`config.mk`:
```
export PLATFORM = ihp-sg13g2
export DESIGN_NAME = sp_ram
export DESIGN_NICKNAME = d
export VERILOG_FILES = /design/src/rtl/sp_ram.sv
export SDC_FILE = /design/constraint.sdc
export NUM_CORES = 1
export LEC_CHECK = 0
export ABC_AREA = 1
export BUFFER_PORTS_ARGS = -buffer_cell sg13g2_buf_2
export CAP_MARGIN = 0
export CORE_AREA = 18 18 205 208
export DETAILED_ROUTE_END_ITERATION = 8
export DIE_AREA = 0 0 223 226
export PLACE_DENSITY_LB_ADDON = 0.08
export SLEW_MARGIN = 20
export SYNTH_ARGS = -nofsm -noshare
export SYNTH_HDL_FRONTEND = slang
export SYNTH_SLANG_ARGS = --single-unit
```
`constraint.sdc`:
```
create_clock -name clk -period 1.9 [get_ports clk]
set_clock_uncertainty 0.05 [all_clocks]
set_input_delay 0.38 -clock clk [delete_from_list [all_inputs] [get_ports clk]]
set_output_delay 0.38 -clock clk [all_outputs]
set_load 0.02 [all_outputs]
```
`src/rtl/sp_ram.sv`:
```
// rtl/sp_ram.sv - single-port synchronous RAM with registered read data
// The array is file-loadable through its hierarchical name and is never reset.
module sp_ram #(
    parameter int WD = 8,
    parameter int AD = 4
) (
    input  logic          clk,
    input  logic          rst_n,
    input  logic          cs_n,
    input  logic          w_r_n,
    input  logic [AD-1:0] addr,
    input  logic [WD-1:0] din,
    output logic [WD-1:0] dout
);

    localparam int DEPTH = 1 << AD;

    logic [WD-1:0] buffer [0:DEPTH-1];

    logic          wr_en;
    logic          rd_en;
    logic [WD-1:0] dout_d;
    logic [WD-1:0] dout_q;

    always_comb begin
        wr_en  = !cs_n && w_r_n;
        rd_en  = !cs_n && !w_r_n;
        dout_d = dout_q;
        if (rd_en) begin
            dout_d = buffer[addr];
        end
    end

    always_ff @(posedge clk) begin
        if (wr_en) begin
            buffer[addr] <= din;
        end
    end

    always_ff @(posedge clk or negedge rst_n) begin
        if (!rst_n) begin
            dout_q <= '0;
        end else begin
            dout_q <= dout_d;
        end
    end

    assign dout = dout_q;

endmodule

```
# [Yosys cells after proc, flatten, opt, wreduce, memory -nomap -nowiden]
# Memories as Yosys holds them, arrays and structs flattened. A register that Yosys moved wholly into a read port is not among the register bits.
# Index checks and enable logic that the tools add are counted.
[word_totals] regBits=0 ramBits=128 output_inout_bits=8 word_cells=8 mem_count=1
[memory_table] name="buffer" words=16 word_bits=8 read_ports=1 rd_clocked_by_memory_dff=1 wr=1 line_no="18" source="logic [WD-1:0] buffer [0:DEPTH-1];"
[op_classes] n_mux=2 n_reduce_logical=5
[ops] operator="1-bit zero test" count=3
[ops] operator="1-bit logical AND" count=2
[ops] operator="1-bit two-way mux" count=2

# [Depth between registers and ports, before layout]
# Gate-level depths: netlist of the first run.
[logic_depth] word_depth=4 ltp_mapped=12 mapped_depth_nobuf=10

# [Least setup slack after synthesis of the first run]
# Ideal clock, no wire load.
[synth_timing] path_type="input to register" start="input addr[1]" end="memory buffer[8][0]" arrival_time_ns=1.104 required_time_ns=1.722 path_slack_ns=0.617 path_stages=7 path_buffers=3 path_cell_list="buf_8 > nor2_2 > buf_8 > nor2b_2 > nand2_2 > buf_4 > o21ai_1"
[synth_rtl] element="start: declaration" line_no="11" source="input logic [AD-1:0] addr,"
[synth_rtl] element="end: declaration" line_no="18"
# No word-level cell before the write port.

==> results of run 1 <==
-- logic make-up (layout without fill, tap and decap cells) --
logic type             count (synthesis)  count (layout)  share of synthesized area (%)
buffers and inverters                 62             180                           4.89
other                                  1             128                         0.0605
AO/OA/AOI/OAI                        128             128                           9.68
flip-flops                           136             136                           55.5
AND/OR/NAND/NOR                      461             461                           29.8
-- metal layers --
metal	GRT usage, %	up-vias	wire [um]
Metal1	-	3025	-
Metal4	0	0	158
Metal3	12.2	36	11900
Metal5	0	-	0
Metal2	16.4	2355	13800
-- placed cells by master, fill, tap and decap left out, types with 8 or more instances in the layout --
cell / instances
buf_1: 77
buf_2: 27
nand3_1: 67
nor2_1: 76
nand2_1: 286
dfrbpq_1: 136
nor2b_1: 8
o21ai_1: 128
buf_8: 34
buf_16: 16
inv_1: 23
tiehi: 128
nand2_2: 16
-- per-stage QoR --
step	power, uW	setup WS, ns	hold WS (ns)	util (%)
CTS	9060	0.624	0.165	42.0
global route	9340	0.471	0.167	42.0
floorplan	5210	0.617	0.218	-
global placement	5480	0.208	0.229	37.6
finish	8990	0.634	0.174	42.0
detailed placement	5480	0.225	0.231	37.6
-- state kept, by name (all words and copies together), names as in the netlist --
name	count
dout	8
buffer	128
-- layout make-up --
class	count	area [sq um]	area share, %
flip-flops and latches	136	6660	45.0
multi-input cells	589	4740	32.0
clock buffers	49	1500	10.2
tie cells	128	929	6.27
repair buffers	106	842	5.68
inverters	17	96.2	0.649
clock inverters	8	43.5	0.294
-- path summary, 6_finish.rpt --
path	depth (start not counted)	to	slack (ns)
setup reg to reg	8	dout[5]	0.99
max in group asynchronous	1	dout[3]	1.53
hold reg to reg	2	buffer[7][4]	0.24
min in group asynchronous	1	dout[5]	0.24
setup / recovery	12	dout[4]	0.63
hold / removal	3	buffer[6][7]	0.17
-- worst reg2reg max path, stage delays in order, from the launching register on --
cell,delay (ns)
dfrbpq_1,0.18
nand3_1,0.05
nand2_1,0.06
nor2_1,0.12
nor2_1,0.06
nor2_1,0.12
nand2_1,0.08
nand2_1,0.04
nand2_1,0.04
-- report_power, final --
part / switching (uW) / internal, uW
Sequential: 192 / 4580
Combinational: 412 / 260
Clock: 1040 / 2500
==> impl_metrics.tcl, run 1 <==
set metrics [dict create \
    avgSynthCellArea_sq_um 15.2 \
    totalWireLength_um 25800 \
    worst_slew_pin_slew_ns 0.322 \
    fin_nets 1043 \
    yosysSeqAreaShare_pct 55.5 \
    portBuffers 23 \
    grt_pass1_wl_um 39600 \
    synth_commonest_cells "286 x nand2_1, 136 x dfrbpq_1, 128 x o21ai_1" \
    syn_area_sq_um 12000 \
    die_area_sq_um 50400 \
    cts-root-buf "buf_8" \
    crit-reg2reg-launch "buffer[7][5]" \
    diodes 0 \
    yosys_warnings 1 \
    initial_core_util_pct 34.0 \
    tap_cells 0 \
    grt_pass1_vias 5821 \
    die_h_um 226 \
    grt-ovfl-total 0 \
    fp.dieW_um 223 \
    drc 0 \
    crit_start "addr[0]" \
    ys_types 18 \
    synth_ff_type "dfrbpq_1" \
    dp_cells 976 \
    synthToLayoutAreaGrowth_pct 23.5 \
    synth-seq-cells 136 \
    cts_sinks 136 \
    setup_viol 0 \
    placed_cell_area_sq_um 13300 \
    critPathCaptureType "flip-flop" \
    fin_area_sq_um 14800 \
    hold_start "din[7]" \
    required_ns 2.10 \
    path_common_cell "nand2_1" \
    crit_path_max_fanout 7 \
    start_kind "primary input" \
    place_congestion 0.445 \
    cts_resized 0 \
    cts_setup_buffers 0 \
    fillers 2245 \
    rows 50 \
    drtAntennaViolNets 0 \
    fin_tns_setup_ns 0 \
    cts_hold_buf 0 \
    cts.path.max_buffers 3 \
    worst_ep_arrival_time_ns 1.47 \
    track_usage_pct 7.06 \
    critPathTopFamily "buffers and inverters" \
    failed_checks "fanout limit" \
    yosysTopAreaCellShare_pct 55.5 \
    vias 5416 \
    max_freq_mhz 790 \
    synth_area_leaders "dfrbpq_1 56%, nand2_1 17%, o21ai_1 9.7%, nand3_1 5.1%, nor2_1 4.6%" \
    path_clk_slew_ns 0.03 \
    ir_drop_v 0.0217 \
    firstDrtPassIters 4 \
    cts_tree "done" \
    clk_latency_ns 0.37 \
    final_cell_count_no_fill 1033 \
    rsz0062_at_grt "no" \
    path_cells "buf_2, buf_1, buf_1, buf_1, nand3_1, nand2_1, nor2_1, nor2_1, nor2_1, nand2_1, nand2_1, nand2_1" \
    hold_path.class "in2reg" \
    critPathBufInv 4 \
    p_leak_uw 1.34 \
    yosysTopAreaCell "dfrbpq_1" \
    drv_fanout 1 \
    syn_inst 788 \
    maxCapViolCount 0 \
    yosysMostFrequentCell "nand2_1" \
    hpwl_um 19800 \
    status "finished with violations" \
    grt_max_degree 17 \
    worst-setup-path-type "in2reg" \
    drt_iter0_drc 185 \
    antenna_found_initial 0 \
    min_period_ns 1.27 \
    ctsHtreeMaxLevel 5 \
    p_per_area_nw_per_um2 607 \
    finalCritPeriodShare_pct 66.6 \
    crit_path_top_delay_cell "buf_1" \
    layout-drive-gt1-share_pct 9.97 \
    vias_per_cell 5.24 \
    finalHoldViolations 0 \
    cts_buffers 49 \
    drv_slew 0 \
    io_pins 24 \
    slowest_delay_ns 0.18 \
    relSlewSlack_pct 87.2 \
    post_drt_wl_per_cell_um 25.0 \
    coreArea_sq_um 35300 \
]
Power figures use the tool's default switching activity.
==> inputs of run 2 (changes only) <==
Clock period 1.9 ns to 1.2 ns, I/O delays scaled along.
==> run 2 against run 1 <==
  * The run still ends with fanout limit unresolved
  * Final area increased by 4.5%
  * Worst hold slack got worse by 0.11 ns
  * Via count increased by 3.0%
  * Clock-buffer cell count unchanged
  * Critical path depth unchanged
==> impl_metrics.tcl, run 2 (synthesized netlist as in run 1, its figures left out) <==
set metrics [dict create \
    grt_pass1_vias 5893 \
    vias_per_cell 5.23 \
    maxCapViolCount 0 \
    path_cells "buf_2, buf_2, buf_1, buf_4, nand3_1, nand2_1, nor2_1, nor2b_1, nor2_1, nand2_1, nand2_1, nand2_1" \
    worst_slew_pin_slew_ns 0.238 \
    place_congestion 0.446 \
    portBuffers 23 \
    cts_sinks 136 \
    fillers 2210 \
    place_ws_ns -0.212 \
    path_clk_slew_ns 0.02 \
    die_h_um 226 \
    critPathBufInv 4 \
    slowest_delay_ns 0.14 \
    drc 0 \
    antenna_found_initial 0 \
    total_power_uw 14300 \
    worst-setup-path-type "in2reg" \
    wl_metal4_um 218 \
    setup_viol 0 \
    crit-reg2reg-launch "buffer[6][0]" \
    firstDrtPassIters 4 \
    coreArea_sq_um 35300 \
    path_common_cell "nand2_1" \
    crit_start "addr[1]" \
    tap_cells 0 \
    required_ns 1.40 \
    final_cell_count_no_fill 1067 \
    vias 5578 \
    min_period_ns 1.01 \
    relSlewSlack_pct 90.5 \
    hold_start "din[5]" \
    clk_latency_ns 0.37 \
    dp_cells 1010 \
    max_freq_mhz 985 \
    drv_fanout 1 \
    cts_tree "done" \
    most-common-layout-cells "286 x nand2_1, 136 x dfrbpq_1, 128 x o21ai_1, 128 x tiehi, 76 x nor2_1" \
    r2r_cells 8 \
    p_per_area_nw_per_um2 923 \
    fin_util_pct 43.9 \
    synthToLayoutAreaGrowth_pct 29.1 \
    fin_area_sq_um 15500 \
    ir_drop_v 0.0120 \
    track_usage_pct 6.95 \
    layout-drive-gt1-share_pct 15.7 \
    largest_reg_flops 128 \
    rsz0062_at_grt "no" \
    drt_iter0_drc 192 \
    drv_slew 0 \
    worst_slack_ns 0.185 \
    die_area_sq_um 50400 \
    cts_setup_buffers 0 \
    grt-ovfl-total 0 \
    crit_path_max_fanout 8 \
    totalWireLength_um 25300 \
    ctsHtreeMaxLevel 5 \
    fp.dieW_um 223 \
    routed.top_layer "Metal4" \
    regMostFlops "buffer" \
    cts_buffers 49 \
    status "finished with violations" \
    cts.path.max_buffers 3 \
    drtAntennaViolNets 0 \
    post_drt_wl_per_cell_um 23.7 \
    cts-root-buf "buf_8" \
    wl_metal3_um 11500 \
    r2r-end "dout[0]" \
    placed_cell_area_sq_um 13900 \
    finalHoldViolations 0 \
    critPathTopFamily "simple AND/OR/NAND/NOR gates" \
    cts_hold_buf 0 \
    p_leak_uw 1.32 \
    worst_ep_arrival_time_ns 1.21 \
    initial_core_util_pct 34.0 \
    hold_path.class "in2reg" \
    wl_metal2_um 13600 \
    hpwl_um 19400 \
    fin_nets 1077 \
    grt_max_degree 17 \
    finalCritPeriodShare_pct 84.6 \
    layout_commonest_cell "nand2_1" \
    cts_resized 0 \
    grt_pass1_wl_um 39300 \
    rows 50 \
    crit_path_top_delay_cell "buf_2" \
    whs_path_depth 3 \
    cp.depth 12 \
    diodes 0 \
    failed_checks "fanout limit" \
    io_pins 24 \
    start_kind "primary input" \
    endpoint "dout[4]" \
    critPathCaptureType "flip-flop" \
    reg2reg_slack_ns 0.28 \
]
-- run 2: cell count changes in the layout (fill, tap and decap cells not counted) --
cell   delta
buf_4    +31
buf_1    -31
buf_2    +25
buf_8     +9
-- run 2: area by class of cell --
cell class / instances / area [sq um] / share of cell area (%)
multi-input combinational: 589 / 4740 / 30.6
timing repair buffer: 140 / 1510 / 9.73
tie: 128 / 929 / 6.00
clock buffer: 49 / 1500 / 9.72
inverter: 17 / 96.2 / 0.621
clock inverter: 8 / 43.5 / 0.281
sequential: 136 / 6660 / 43.0
-- run 2: worst min-delay path by stage --
stage | end | slack [ns]
finish | buffer[4][5] | 0.07
global route | buffer[14][2] | 0.05
detailed placement | buffer[12][0] | 0.23
global placement | buffer[14][7] | 0.23
CTS | buffer[14][2] | 0.04
floorplan | buffer[14][6] | 0.22
-- run 2: per-stage QoR --
step / hold slack (ns) / setup TNS (ns)
2_1_floorplan: 0.218 / 0
3_3_place_gp: 0.226 / -8.91
3_5_place_dp: 0.230 / -11.15
4_1_cts: 0.0443 / 0
5_1_grt: 0.0514 / 0
6_report: 0.0659 / 0
-- run 2: worst register-to-register path: stages, from the launching register on --
cell and delay, ns:
dfrbpq_1 0.18, nand3_1 0.05, nand2_1 0.09, nor2_1 0.08, nor2b_1 0.05, nor2_1 0.12, nand2_1 0.10, nand2_1 0.05
nand2_1 0.05
-- run 2: per-layer routing --
layer	up-vias	track usage [%]
Metal4	0	0
Metal5	-	0
Metal1	3083	-
Metal3	30	11.9
Metal2	2465	16.3
-- run 2: power by group --
part           switching (uW)  internal, uW
Sequential                280          7250
Clock                    1670          3970
Combinational             666           465
Total                    2610         11700
==> inputs of run 3 (changes only) <==
Settings changed: ABC_AREA 1 to 0, CORE_AREA 18 18 205 208 to 18 18 204 207, DIE_AREA 0 0 223 226 to 0 0 222 225.
Clock period 1.2 ns to 1.1 ns, I/O delays scaled along.
==> run 3 against run 2 <==
  * The run still ends with fanout limit unresolved
  * Synthesized area shrank 0.59%
  * Global-route usage decreased by 0.94 points
  * Clock power increased by 8.7%
  * Final area fell by 3.0%
  * Sequential share of layout area is 1.4 points higher
  * Total power grew 11%
  * Setup slack got worse by 0.10 ns
  * Register-to-register slack worse by 0.20 ns
  * Flip-flop and latch count is the same
  * Routed wire length down 15%
  * Highest routed layer is now Metal5
==> impl_metrics.tcl, run 3 <==
set metrics [dict create \
    place_ws_ns -0.283 \
    crit-reg2reg-launch "buffer[3][3]" \
    ctsHtreeMaxLevel 5 \
    worst_slew_pin_slew_ns 0.224 \
    hold_end "buffer[3][2]" \
    critPathTopFamily "compound AO/OA/AOI/OAI gates" \
    grt_max_degree 17 \
    cts_sinks 136 \
    cts.path.max_buffers 3 \
    crit_path_max_fanout 2 \
    yosysTopAreaCell "dfrbpq_1" \
    vias 3884 \
    multi_input_area_sq_um 4510 \
    maxCapViolCount 0 \
    slowest_delay_ns 0.23 \
    path_cells "mux4_1, mux2_1, a221oi_1, a21oi_1" \
    fp.dieW_um 222 \
    layout_commonest_cell "mux2_1" \
    clk_latency_ns 0.37 \
    drv_slew 0 \
    hold_start "din[2]" \
    p_leak_uw 1.33 \
    regMostFlops "buffer" \
    p_per_area_nw_per_um2 1060 \
    cts_buffers 49 \
    synth-seq-cells 136 \
    yosysMostFrequentCell "mux2_1" \
    syn_area_sq_um 11900 \
    relSlewSlack_pct 91.1 \
    placed_cell_area_sq_um 13400 \
    largest_reg_flops 128 \
    track_usage_pct 6.01 \
    totalWireLength_um 21600 \
    die_h_um 225 \
    path_clk_slew_ns 0.02 \
    most-common-layout-cells "172 x mux2_1, 134 x dfrbpq_1, 128 x tiehi" \
    ys_types 28 \
    place_congestion 0.451 \
    finalHoldViolations 0 \
    fin_nets 699 \
    synth_ff_type "dfrbpq_1" \
    yosys_warnings 1 \
    rsz0062_at_grt "no" \
    failed_checks "fanout limit" \
    vias_per_cell 5.64 \
    hold_path.class "in2reg" \
    max_freq_mhz 982 \
    whs_path_depth 2 \
    hpwl_um 15900 \
    tap_cells 0 \
    fillers 1994 \
    layout-drive-gt1-share_pct 17.9 \
    yosysSeqAreaShare_pct 55.9 \
    drv_fanout 1 \
    grt-ovfl-total 0 \
    required_ns 1.29 \
    synth_area_leaders "dfrbpq_1 56%, mux2_1 26%, mux4_1 5.4%, buf_4 1.8%, buf_16 1.5%" \
    drtAntennaViolNets 0 \
    coreArea_sq_um 34400 \
    portBuffers 23 \
    worst-setup-path-type "reg2reg" \
    diodes 0 \
    grt_pass1_wl_um 32900 \
    critPathCaptureType "flip-flop" \
    cts_tree "done" \
    worst_ep_arrival_time_ns 1.21 \
    cts-root-buf "buf_8" \
    avgSynthCellArea_sq_um 26.3 \
    ir_drop_v 0.0123 \
    synthToLayoutAreaGrowth_pct 25.9 \
    drt_iter0_drc 141 \
    wl_metal3_um 10000 \
    grt_pass1_vias 4486 \
    fin_util_pct 43.6 \
    cts_setup_buffers 0 \
    wl_metal2_um 11400 \
    fin_area_sq_um 15000 \
    firstDrtPassIters 4 \
    finalCritPeriodShare_pct 92.6 \
    post_drt_wl_per_cell_um 31.3 \
    wl_metal4_um 92 \
    io_pins 24 \
    yosysTopAreaCellShare_pct 55.9 \
    crit_path_top_delay_cell "a221oi_1" \
    status "finished with violations" \
    r2r-end "dout[3]" \
    initial_core_util_pct 34.7 \
    setup_viol 0 \
    start_kind "flip-flop" \
    fin_tns_setup_ns 0 \
    reg2reg_slack_ns 0.08 \
    rows 49 \
    synth_commonest_cells "172 x mux2_1, 136 x dfrbpq_1, 18 x buf_1" \
    die_area_sq_um 50000 \
    min_period_ns 1.02 \
    syn_inst 453 \
    worst_slack_ns 0.0813 \
    critPathBufInv 0 \
    antenna_found_initial 0 \
    drc 0 \
    regArea_sq_um 6670 \
    r2r_cells 4 \
]
[run 3: logic make-up (layout without fill, tap and decap cells)]
group                  Yosys count  after routing  share of synthesized area (%)
AOI/OAI and AO/OA               14             14                           1.26
buffers and inverters           50            159                           6.27
DFF                            136            136                           55.9
and+or+nand+nor                 63             63                           4.93
other                            1            128                         0.0609
muxes                          189            189                           31.6
[run 3: worst max path at each step]
stage                  from  endpoint  depth (start not counted)
2_1_floorplan       addr[1]   dout[5]                          7
3_3_place_gp        addr[1]   dout[3]                          7
3_5_place_dp        addr[1]   dout[3]                          6
4_1_cts        buffer[9][3]   dout[3]                          4
5_1_grt        buffer[9][3]   dout[3]                          4
6_report       buffer[3][3]   dout[3]                          4
[run 3: metal layers]
| layer | track usage, % | part of all wire, % | vias up |
|---|---|---|---|
| Metal2 | 14.0 | 53 | 1775 |
| Metal1 | - | - | 2096 |
| Metal3 | 10.4 | 46 | 11 |
| Metal4 | 0 | 0.43 | 2 |
| Metal5 | 0 | 0.014 | - |
[run 3: cell type report]
cell class | count | area share [%]
clock buffers | 49 | 10.0
clock inverters | 8 | 0.290
inverters | 1 | 0.0483
multi-input cells | 266 | 30.0
flip-flops and latches | 136 | 44.4
tie cells | 128 | 6.19
repair buffers | 101 | 9.03
[run 3: worst reg2reg max path, delay by kind of cell, from the launching register on]
family	cells	stage delay, ns
multiplexers	2	0.32
AO/OA/AOI/OAI	2	0.33
flip-flops	1	0.18
[run 3: what timing repair did]
item | in CTS | in global routing
resized for setup | 0 | 2
endpoints found under the hold margin | 1 | 0
hold buffers | 1 | 0
setup endpoints to repair | 0 | 1
[run 3: power breakdown]
| group | internal, uW | switching [uW] |
|---|---|---|
| clock network | 4330 | 1800 |
| logic | 922 | 535 |
| registers | 7990 | 331 |
[run 3: per-stage QoR]
step / cells / power [uW] / hold slack [ns]
4_1_cts: 689 / 16000 / 0.00991
2_1_floorplan: 580 / 9380 / 0.247
6_report: 689 / 15900 / 0.0232
3_5_place_dp: 631 / 9840 / 0.257
3_3_place_gp: 631 / 9810 / 0.257
5_1_grt: 689 / 16400 / 0.00554
